### src/rtl/gray_bcd_display_mux.sv
// Gray input -> synchronised binary (LEDs) -> sequential double-dabble BCD ->
// time-multiplexed common-anode 7-segment display with optional leading-zero blanking.
module gray_bcd_display_mux #(
  parameter int WIDTH       = 4,
  parameter int NUM_DIGITS  = 2,
  parameter int REFRESH_DIV = 27000,
  parameter bit BLANK_LZ    = 1'b1
) (
  input  logic                  clk_pi,
  input  logic                  rst_pi,
  input  logic [WIDTH-1:0]      codigo_gray_pi,
  output logic [WIDTH-1:0]      codigo_bin_led_po,
  output logic [NUM_DIGITS-1:0] anodo_po,
  output logic [6:0]            catodo_po,
  output logic                  conv_busy_po
);

  function automatic longint pow10(input int n);
    longint r;
    r = 1;
    for (int i = 0; i < n; i++) r = r * 10;
    return r;
  endfunction

  localparam int     BCD_W   = 4 * NUM_DIGITS;
  localparam int     CNT_W   = $clog2(REFRESH_DIV);
  localparam int     IDX_W   = (NUM_DIGITS > 1) ? $clog2(NUM_DIGITS) : 1;
  localparam int     SH_W    = $clog2(WIDTH);
  localparam longint MAX_BIN = (longint'(1) << WIDTH) - longint'(1);
  localparam longint DEC_CAP = pow10(NUM_DIGITS);

  if (WIDTH < 2) begin : g_chk_width
    $error("gray_bcd_display_mux: WIDTH must be >= 2");
  end
  if (REFRESH_DIV < 2) begin : g_chk_refresh
    $error("gray_bcd_display_mux: REFRESH_DIV must be >= 2");
  end
  if (DEC_CAP <= MAX_BIN) begin : g_chk_digits
    $error("gray_bcd_display_mux: NUM_DIGITS too small for WIDTH");
  end

  typedef enum logic [1:0] {IDLE, SHIFT, LOAD} state_t;

  function automatic logic [6:0] seg_decode(input logic [3:0] n);
    logic [6:0] s;
    case (n)
      4'd0:    s = 7'b1000000;
      4'd1:    s = 7'b1111001;
      4'd2:    s = 7'b0100100;
      4'd3:    s = 7'b0110000;
      4'd4:    s = 7'b0011001;
      4'd5:    s = 7'b0010010;
      4'd6:    s = 7'b0000010;
      4'd7:    s = 7'b1111000;
      4'd8:    s = 7'b0000000;
      4'd9:    s = 7'b0010000;
      default: s = 7'h7F;
    endcase
    return s;
  endfunction

  logic [WIDTH-1:0] sync1_reg, gs_reg, bin_q_reg, bin_next;

  // Each binary bit is the XOR of all Gray bits at or above it.
  genvar gi;
  for (gi = 0; gi < WIDTH; gi++) begin : g_bin
    assign bin_next[gi] = ^gs_reg[WIDTH-1:gi];
  end

  always_ff @(posedge clk_pi) begin
    if (rst_pi) begin
      sync1_reg <= '0;
      gs_reg    <= '0;
      bin_q_reg <= '0;
    end else begin
      sync1_reg <= codigo_gray_pi;
      gs_reg    <= sync1_reg;
      bin_q_reg <= bin_next;
    end
  end

  assign codigo_bin_led_po = bin_q_reg;

  state_t           state_reg, state_next;
  logic [WIDTH-1:0] shift_reg, shift_next;
  logic [WIDTH-1:0] last_reg, last_next;
  logic [BCD_W-1:0] bcd_reg, bcd_next, bcd_adj;
  logic [BCD_W-1:0] disp_reg, disp_next;
  logic [SH_W-1:0]  sh_cnt_reg, sh_cnt_next;
  logic             pending_reg, pending_next;

  for (gi = 0; gi < NUM_DIGITS; gi++) begin : g_adj
    assign bcd_adj[4*gi +: 4] = (bcd_reg[4*gi +: 4] >= 4'd5) ?
                                bcd_reg[4*gi +: 4] + 4'd3 : bcd_reg[4*gi +: 4];
  end

  always_ff @(posedge clk_pi) begin
    if (rst_pi) begin
      state_reg   <= IDLE;
      shift_reg   <= '0;
      last_reg    <= '0;
      bcd_reg     <= '0;
      disp_reg    <= '0;
      sh_cnt_reg  <= '0;
      pending_reg <= 1'b1;
    end else begin
      state_reg   <= state_next;
      shift_reg   <= shift_next;
      last_reg    <= last_next;
      bcd_reg     <= bcd_next;
      disp_reg    <= disp_next;
      sh_cnt_reg  <= sh_cnt_next;
      pending_reg <= pending_next;
    end
  end

  // The snapshot is taken once per conversion, so later input changes only
  // trigger a fresh conversion from IDLE and never corrupt the display.
  always_comb begin
    state_next   = state_reg;
    shift_next   = shift_reg;
    last_next    = last_reg;
    bcd_next     = bcd_reg;
    disp_next    = disp_reg;
    sh_cnt_next  = sh_cnt_reg;
    pending_next = pending_reg;
    case (state_reg)
      IDLE: begin
        if (pending_reg || (bin_q_reg != last_reg)) begin
          shift_next   = bin_q_reg;
          last_next    = bin_q_reg;
          bcd_next     = '0;
          pending_next = 1'b0;
          sh_cnt_next  = '0;
          state_next   = SHIFT;
        end
      end
      SHIFT: begin
        bcd_next    = {bcd_adj[BCD_W-2:0], shift_reg[WIDTH-1]};
        shift_next  = shift_reg << 1;
        sh_cnt_next = sh_cnt_reg + SH_W'(1);
        if (sh_cnt_reg == SH_W'(WIDTH - 1)) state_next = LOAD;
      end
      LOAD: begin
        disp_next  = bcd_reg;
        state_next = IDLE;
      end
      default: state_next = IDLE;
    endcase
  end

  assign conv_busy_po = (state_reg != IDLE);

  logic [CNT_W-1:0]      ref_cnt_reg, ref_cnt_next;
  logic [IDX_W-1:0]      idx_reg, idx_next;
  logic                  ref_wrap;
  logic [NUM_DIGITS-1:0] anodo_reg;
  logic [6:0]            catodo_reg, seg_sel;
  logic [3:0]            nib [NUM_DIGITS];
  logic [NUM_DIGITS-1:0] blank;

  for (gi = 0; gi < NUM_DIGITS; gi++) begin : g_digit
    assign nib[gi] = disp_reg[4*gi +: 4];
    if (gi == 0) begin : g_units
      assign blank[gi] = 1'b0;
    end else begin : g_upper
      assign blank[gi] = BLANK_LZ & ~|disp_reg[BCD_W-1:4*gi];
    end
  end

  always_comb begin
    ref_wrap     = (ref_cnt_reg == CNT_W'(REFRESH_DIV - 1));
    ref_cnt_next = ref_wrap ? '0 : ref_cnt_reg + CNT_W'(1);
    idx_next     = idx_reg;
    if (ref_wrap) begin
      idx_next = (idx_reg == IDX_W'(NUM_DIGITS - 1)) ? '0 : idx_reg + IDX_W'(1);
    end
  end

  assign seg_sel = blank[idx_reg] ? 7'h7F : seg_decode(nib[idx_reg]);

  // Anode and cathode are both registered from the same index, so they switch together.
  always_ff @(posedge clk_pi) begin
    if (rst_pi) begin
      ref_cnt_reg <= '0;
      idx_reg     <= '0;
      anodo_reg   <= '1;
      catodo_reg  <= 7'h7F;
    end else begin
      ref_cnt_reg <= ref_cnt_next;
      idx_reg     <= idx_next;
      anodo_reg   <= ~(NUM_DIGITS'(1) << idx_reg);
      catodo_reg  <= seg_sel;
    end
  end

  assign anodo_po  = anodo_reg;
  assign catodo_po = catodo_reg;

endmodule

### config.mk
export PLATFORM = ihp-sg13g2
export DESIGN_NAME = gray_bcd_display_mux
export DESIGN_NICKNAME = d
export VERILOG_FILES = /design/src/rtl/gray_bcd_display_mux.sv
export SDC_FILE = /design/constraint.sdc
export NUM_CORES = 1
export LEC_CHECK = 0
export BUFFER_PORTS_ARGS = -buffer_cell sg13g2_buf_2
export CAP_MARGIN = 20
export CORE_MARGIN = 20
export CORE_UTILIZATION = 59
export CTS_CLUSTER_DIAMETER = 30
export DETAILED_ROUTE_END_ITERATION = 8
export PLACE_DENSITY = 0.86
export SYNTH_ARGS = -nofsm -noshare
export SYNTH_HDL_FRONTEND = slang
export SYNTH_SLANG_ARGS = --single-unit
### constraint.sdc
create_clock -name clk_pi -period 1.1 [get_ports clk_pi]
set_input_delay 0.22 -clock clk_pi [delete_from_list [all_inputs] [get_ports clk_pi]]
set_output_delay 0.22 -clock clk_pi [all_outputs]
set_load 0.05 [all_outputs]
### Word level (Yosys, flattened, before mapping)

Memory sizes are Yosys's and may differ from the RTL's. A register that Yosys moved wholly into a read port is not among the register bits.
Index checks and enable logic that the tools add are counted.

| storage, ports and cells | value |
|---|---|
| bits of input ports | 6 |
| bits in read-only memories | 112 |
| output and inout port bits | 14 |
| memory bits (writable) | 0 |
| memories kept | 1 |
| register bits | 59 |
| bits in latches | 0 |
| logic and storage cells | 64 |

| cells by class | value |
|---|---|
| $mul | 0 |
| divide/modulo/power cells | 0 |
| order comparisons | 4 |
| multiplexer cells | 17 |
| shifts and indexed selects | 1 |
| $add $sub $neg | 5 |
| reduce and logical (&&, ||, !) cells | 14 |
| bitwise gates (word level) | 2 |
| eq/ne operators | 7 |

Memory list:

| name | words | bits a word | rd ports | clocked after memory_dff | write ports | RTL line | RTL |
|---|---|---|---|---|---|---|---|
| (no name shown) | 16 | 7 | 1 | 1 | 0 | 46 | `case (n)` |

Operators by type and width:

| operator | count |
|---|---|
| $mux W4 | 5 |
| $pmux W8 S2 | 1 |
| $add A15 B1 Y15 const B | 1 |
| $eq A15 B15 Y1 const B | 1 |
| $ge A4 B3 Y1 const B | 2 |
| $mux W8 | 1 |
| $pmux W2 S2 | 2 |
| $pmux W4 S2 | 1 |
| $mux W2 | 3 |
| $reduce_and A2 Y1 | 3 |
| $add A4 B2 Y4 const B | 1 |
| $eq A2 B2 Y1 const B | 2 |
| $ne A2 B2 Y1 const B | 2 |
| $ne A4 B4 Y1 | 1 |
| $reduce_bool A2 Y1 | 2 |
| $reduce_or A2 Y1 | 2 |
| $reduce_or A4 Y1 | 1 |
| $reduce_xor A4 Y1 | 1 |
| $add A3 B2 Y3 const B | 1 |
| $mux W1 | 3 |
| $mux W3 | 1 |
| $reduce_xor A3 Y1 | 1 |
| $add A2 B1 Y2 const B | 1 |
| $eq A2 B1 Y1 const B | 1 |
| 10 further kinds | 10 |

### Depth between registers and ports, before layout

Gate-level depths: netlist of the first run.

| depth | value |
|---|---|
| word-level depth | 5 |
| mapped depth | 6 |
| mapped depth without buffers | 5 |

### Worst setup path before layout of the first run

No wires, ideal clock.

| timing | value |
|---|---|
| kind | register to register |
| from | reg bin_q_reg[2], in the netlist codigo_bin_led_po[2] |
| to | reg bcd_reg[1] |
| required time | 0.983 ns |
| buffers on the path | 0 |
| setup time | 0.117 ns |
| clock period less this slack | 1.099 ns |
| data arrival time | 0.982 ns |
| setup slack | 0.001 ns |
| cell stages (with the launch flop) | 6 |
| cell sequence | dfrbpq_1 -> xor2_1 -> nor3_1 -> a21oi_1 -> nor2_1 -> a21o_1 |

| between the ends | value |
|---|---|
| cells in the longest elaborated chain, start to end | 4 |

RTL lines:

| element | RTL line | RTL |
|---|---|---|
| from (decl) | 62 | `logic [WIDTH-1:0] sync1_reg, gs_reg, bin_q_reg, bin_next;` |
| from (signal assigned) | 78 | `bin_q_reg <= bin_next;` |
| $ne A4 B4 Y1 | 129 | `if (pending_reg \|\| (bin_q_reg != last_reg)) begin` |
| $logic_or A1 B1 Y1 | 129 |  |
| $ne A2 B2 Y1 (no source line) | n/a |  |
| $reduce_and A2 Y1 (no source line) | n/a |  |
| to (signal assigned) | 110 | `bcd_reg <= bcd_next;` |
| to (decl) | 87 | `logic [BCD_W-1:0] bcd_reg, bcd_next, bcd_adj;` |

Every way passes these cells.
A chain may end at the register's enable or synchronous reset.

### Final worst setup path of the first run

| timing | value |
|---|---|
| from | reg state_reg[1] |
| to | out conv_busy_po |

| between the ends | value |
|---|---|
| cells in the longest elaborated chain, start to end | 1 |

RTL lines:

| element | RTL line | RTL |
|---|---|---|
| from (decl) | 84 | `state_t state_reg, state_next;` |
| from (signal assigned) | 107 | `state_reg <= state_next;` |
| $reduce_bool A2 Y1 | 152 | `assign conv_busy_po = (state_reg != IDLE);` |
| to (decl) | 15 | `output logic conv_busy_po` |

Every way passes these cells.

==> metrics.txt, run 1 <==
outcome=finished with violations; violated checks=max-fanout violations; largest net degree at the start of global routing=17; worst r2r dst=ref_cnt_reg[10]; setup TNS=0 ns; GRT overflow=0; Worst setup SP type=flop; Tapcells=0; multi-input logic area=around 2200 µm²; fin util=just under 80%; max reg flops=15; Worst-Margin Slew=between 0.2 and 0.3 ns; Seq/Total Area, Yosys=58.5%; max-fanout violation count=1; hold_buf cts=0; Worst Min Path Start=codigo_gray_pi[1]; Via-to-Cell Ratio=between 5 and 6; Initial Util=approximately 63%; Nets=roughly 430; Tmin final=~1.0 ns; Post-Place Cells=slightly above 400; global-route wire length before repair=~14000 µm; Max Slew Vio Count=0; Tcrit/Tclk final=between 90% and 100%; # rows=24; Placement Cell Area=approximately 6200 µm²; crit path to=conv_busy_po; Arrival @ worst endpoint=0.82 ns; post-layout instance area=6830 µm²; largest fanout on the critical path=6; Ys Warns=1; clock latency at the later pin of the worst-skew pair=around 0.34 ns; drt wl/cell=19.5 µm; RSZ-0062 raised after global routing=yes; worst stage delay on the critical path=0.21 ns; via count=~2300; Layout Cells excl Fill=~440; Critical R2R Launch=ref_cnt_reg[2]; FF+latch area=3250 µm²; Final Hold Viols=0; synthesis-stage register bit count=66; Netlist Area Pre-Place=5530 µm²; Place WS=-0.0379 ns; Critical Path Stages=3; Final setup viols=0; WL final=approximately 8500 µm; Buffers on Ports=19; Remaining DRCs=0; Distinct cells, synth=29; worst setup path startpoint=state_reg[1]; # IOs=20; initial antenna violation count=0; CTS tree=built; Leak=164 nW; CTS Root Buffer Type=buf_4; Max Cap Violations=0; PD cells=802 nW/µm²; Worst Path Buf+Inv=2; worst reg-to-reg setup slack=0.06 ns; number of global-route vias before repair=between 2000 and 2500; worst hold path type=primary input to flop; maximum vdd ir drop=between 7 and 8 mV; CTS H-tree depth=4; syn avg cell area=between 15 and 20 µm²; die height=137 µm; Register-to-Register Path Depth=6; CTS Sinks=66; layout cell share with drive strength beyond 1=15.1%; DPL Wire Length=~6000 µm; WS Path Type=flop to output port; Final Skew=approximately 0.011 ns; Inserted Clock Buffers=17; Die ar.=roughly 19000 µm²; Rel. slew slack=88.2%; Required @ worst endpoint=around 0.88 ns; final hold slack=around 0.040 ns; First-pass DRT Iterations=4; antenna diode count=0; delay-heaviest family, CP=flip-flops; Clock transition at path regs=~0.03 ns; CP cell instances=nor2_2 > inv_4 > buf_8; GRT Total Usage=~6.6%; worst setup margin=0.0560 ns; synthesis-to-finish area growth=23.6%; Mapped Cells=306; fmax=roughly 960 MHz; Max Root-Sink Buffers=2; Total Power=5.48 mW; slowest CP cell=dfrbpq_2; Iter 0 DRT Violations=209; Fillers=around 340; Crit. End Element=output port; ys flop type=dfrbpq_1; DIE WIDTH=approximately 140 µm; routability cong.=around 0.5; ANT nets after route=0; Core Region=8750 µm²
[how the worst min path moves through the flow]
stage                         endpoint  slack [ns]  cells after the start
after CTS                 sync1_reg[1]        0.03                      2
after floorplan              gs_reg[0]        0.25                      1
final                     sync1_reg[1]        0.04                      2
after detailed placement     gs_reg[1]        0.25                      1
after global placement       gs_reg[0]        0.25                      1
after global routing      sync1_reg[1]        0.02                      2
[report_power, final]
part / internal [mW] / total (mW) / switching (mW)
clock: 1.13 / 1.83 / 0.696
combinational: 0.117 / 0.303 / 0.186
sequential: 3.31 / 3.35 / 0.0330
total: 4.56 / 5.48 / 0.915
[worst register-to-register path, stage delays in order (launching register included)]
cell and delay, ns:
dfrbpq_2 0.20, nand4_1 0.21, nor2_2 0.11, buf_2 0.11, nand3_1 0.10, xor2_1 0.12
nor2_1 0.06
[cells by family (layout without fill, tap and decap cells)]
| family | Yosys count | after routing | synth area share [%] |
|---|---|---|---|
| simple gates | 135 | 135 | 20.4 |
| flops | 66 | 66 | 58.5 |
| compound gates | 58 | 58 | 10.1 |
| xor+xnor | 24 | 24 | 6.30 |
| buf+inv | 15 | 81 | 2.23 |
| mux | 7 | 7 | 2.33 |
| other cells | 1 | 66 | 0.131 |
[synth_stat cells (all sizes together) (6+ instances only)]
master / instances / area (µm²)
a21o: 9 / 114
a21oi: 35 / 318
buf: 10 / 96.2
dfrbpq: 66 / 3230
mux2: 7 / 129
nand2: 42 / 308
nand2b: 9 / 81.6
nand3: 8 / 72.6
nor2: 37 / 279
nor2b: 19 / 172
nor3: 6 / 61.7
o21ai: 14 / 127
xnor2: 10 / 145
xor2: 14 / 203
[routing by layer]
layer	wire [µm]	share of wire, %	GRT usage, %
Metal5	5	0.059	0
Metal3	3320	39	9.10
Metal2	4920	58	18.3
Metal4	259	3.0	0
[layout make-up]
cell class	count	share of cell area, %
clock buffers	17	5.74
clock inverters	14	1.12
inverters	5	0.478
multi-input cells	224	32.3
flip-flops and latches	66	47.6
tie cells	66	7.01
repair buffers	45	5.79
[layout by cell type, fill, tap and decap left out, drive strengths merged]
master   n
a21o     9
a21oi   35
and2     1
and4     1
buf     62
dfrbpq  66
inv     19
mux2     7
nand2   42
nand2b   9
nand3    8
nand4    5
nor2    37
nor2b   19
nor3     6
nor4     1
o21ai   14
or2      4
or3      1
or4      1
tiehi   66
xnor2   10
xor2    14
[repair_timing]
| item | 4_1_cts | 5_1_grt |
|---|---|---|
| resized for setup | 7 | 19 |
| endpoints found under the setup margin | 11 | 22 |
| pin swaps | 0 | 4 |
| setup buffers | 0 | 3 |
| cloned | 0 | 0 |
Note: power is estimated with default switching activity, not from simulation.
==> inputs of run 2 (changes only) <==
- CORE_MARGIN: 20 -> not set
==> metrics.txt, run 2 (same netlist as run 1, synthesis figures left out) <==
outcome=finished with violations (unchanged); violated checks=max-fanout violations (unchanged); Metal4 wire length=213 µm (was 259 µm); Placement Cell Area=6280 µm² (was 6250 µm²); Final setup viols=0 (unchanged); Tmin final=1.06 ns (was 1.04 ns); WS Path Type=flop to flop (was flop to output port); Final Hold Viols=0 (unchanged); Remaining DRCs=0 (unchanged); largest fanout on the critical path=5 (was 6); routed length on Metal3=3290 µm (was 3320 µm); wl on Metal2=4790 µm (was 4920 µm); die height=132 µm (was 137 µm); Rel. slew slack=88.2% (about the same); Fillers=396 (was 335); fin util=75.0% (was 78.1%); CTS H-tree depth=4 (unchanged); Crit. End Element=flop (was output port); Clock transition at path regs=0.03 ns (about the same); largest net degree at the start of global routing=17 (unchanged); post-layout instance area=6840 µm² (was 6830 µm²); Die ar.=17400 µm² (was 18700 µm²); Layout Cells excl Fill=440 (was 437); Final Skew=0.00574 ns (was 0.0107 ns); Nets=434 (was 431); max-fanout violation count=1 (unchanged); worst setup margin=0.0410 ns (was 0.0560 ns); antenna diode count=0 (unchanged); FF+latch area=3240 µm² (was 3250 µm²); worst hold path type=primary input to flop (unchanged); maximum vdd ir drop=6.26 mV (was 7.09 mV); multi-input logic area=2200 µm² (about the same); worst reg-to-reg setup slack=0.04 ns (was 0.06 ns); Max Cap Violations=0 (unchanged); # IOs=20 (unchanged); most frequent cells in the layout=tiehi, dfrbpq_1, nand2_1 (unchanged); GRT overflow=0 (unchanged); hold_buf cts=0 (unchanged); number of global-route vias before repair=2350 (was 2351); slowest CP cell=dfrbpq_1 (was dfrbpq_2); synthesis-to-finish area growth=23.7% (was 23.6%); global-route wire length before repair=13500 µm (was 14100 µm); Post-Place Cells=407 (was 403); CTS Root Buffer Type=buf_4 (unchanged); ANT nets after route=0 (unchanged); Core Region=9120 µm² (was 8750 µm²); routability cong.=0.464 (was 0.495); Worst Min Path Start=codigo_gray_pi[3] (was codigo_gray_pi[1]); Critical R2R Launch=codigo_bin_led_po[2] (was ref_cnt_reg[2]); Tcrit/Tclk final=96.3% (was 94.9%); delay-heaviest family, CP=compound AO/OA/AOI/OAI gates (was flip-flops); Leak=181 nW (was 164 nW); PD cells=800 nW/µm² (was 802 nW/µm²); CP cell instances=xor2_1 > nor3_2 > a21oi_2 > buf_8 > o21ai_1 > a21o_1 (was nor2_2 > inv_4 > buf_8); Initial Util=60.6% (was 63.2%); clock latency at the later pin of the worst-skew pair=0.33 ns (was 0.34 ns); # rows=25 (was 24); drt wl/cell=18.8 µm (was 19.5 µm); worst setup path startpoint=codigo_bin_led_po[2] (was state_reg[1]); Tapcells=0 (unchanged); Worst-Margin Slew=0.297 ns (was 0.295 ns); Via-to-Cell Ratio=5.16 (was 5.32); DIE WIDTH=132 µm (was 137 µm); First-pass DRT Iterations=4 (unchanged); Inserted Clock Buffers=17 (unchanged); worst stage delay on the critical path=0.22 ns (was 0.21 ns); Required @ worst endpoint=1.31 ns (was 0.88 ns); fmax=944 MHz (was 958 MHz); Buffers on Ports=19 (unchanged); Arrival @ worst endpoint=1.27 ns (was 0.82 ns); most common cell after layout, fill and taps aside=tiehi (unchanged); WL final=8290 µm (was 8500 µm); Worst setup SP type=flop (unchanged); Worst Path Buf+Inv=1 (was 2); CTS tree=built (unchanged); layout cell share with drive strength beyond 1=13.2% (was 15.1%); GRT Total Usage=6.94% (was 6.55%); Max Root-Sink Buffers=2 (unchanged); initial antenna violation count=0 (unchanged); CTS Sinks=66 (unchanged); Place WS=0.00462 ns (was -0.0379 ns); DPL Wire Length=6090 µm (was 6030 µm); max reg flops=15 (unchanged); via count=2270 (was 2327); setup TNS=0 ns (unchanged); Max Slew Vio Count=0 (unchanged); Iter 0 DRT Violations=118 (was 209)
run 2: worst reg2reg max path: stages (launching register included):
cell and delay (ns):
dfrbpq_1 0.22, xor2_1 0.13, nor3_2 0.16, a21oi_2 0.13
buf_8 0.11, o21ai_1 0.09, a21o_1 0.12
run 2: per-layer routing:
| layer | vias to the layer above | GRT usage [%] | share of wire [%] |
|---|---|---|---|
| Metal3 | 36 | 10.1 | 40 |
| Metal1 | 1265 | - | - |
| Metal4 | 0 | 0.217 | 2.6 |
| Metal5 | - | 0 | 0 |
| Metal2 | 969 | 18.6 | 58 |
run 2: path summary, 6_finish.rpt:
kind	endpoint	depth (start not counted)
setup / recovery	bcd_reg[3]	6
hold / removal	sync1_reg[3]	2
hold reg to reg	gs_reg[1]	1
setup reg to reg	bcd_reg[3]	6
run 2: through the flow:
step                hold WS, ns  total power [mW]
floorplan                 0.246              3.56
global placement          0.247              3.64
detailed placement        0.257              3.65
CTS                      0.0203              5.47
global route             0.0112              5.65
finish                   0.0413              5.47
run 2: final cells by class:
cell class | instances | area share, %
Clock buffer | 17 | 5.73
Tie cell | 66 | 7.00
Sequential cell | 66 | 47.4
Inverter | 5 | 0.425
Timing Repair Buffer | 48 | 6.21
Clock inverter | 14 | 1.11
Multi-Input combinational cell | 224 | 32.2
run 2: report_power, final:
part,internal (mW),switching (mW)
logic,0.119,0.186
registers,3.31,0.0323
clock network,1.13,0.689
run 2: repair_timing:
item / 4_1_cts / 5_1_grt
endpoints found under the setup margin: 8 / 32
pin swaps: 0 / 5
setup buffers: 0 / 2
gates resized for setup: 3 / 12
hold endpoints to repair: 0 / 0
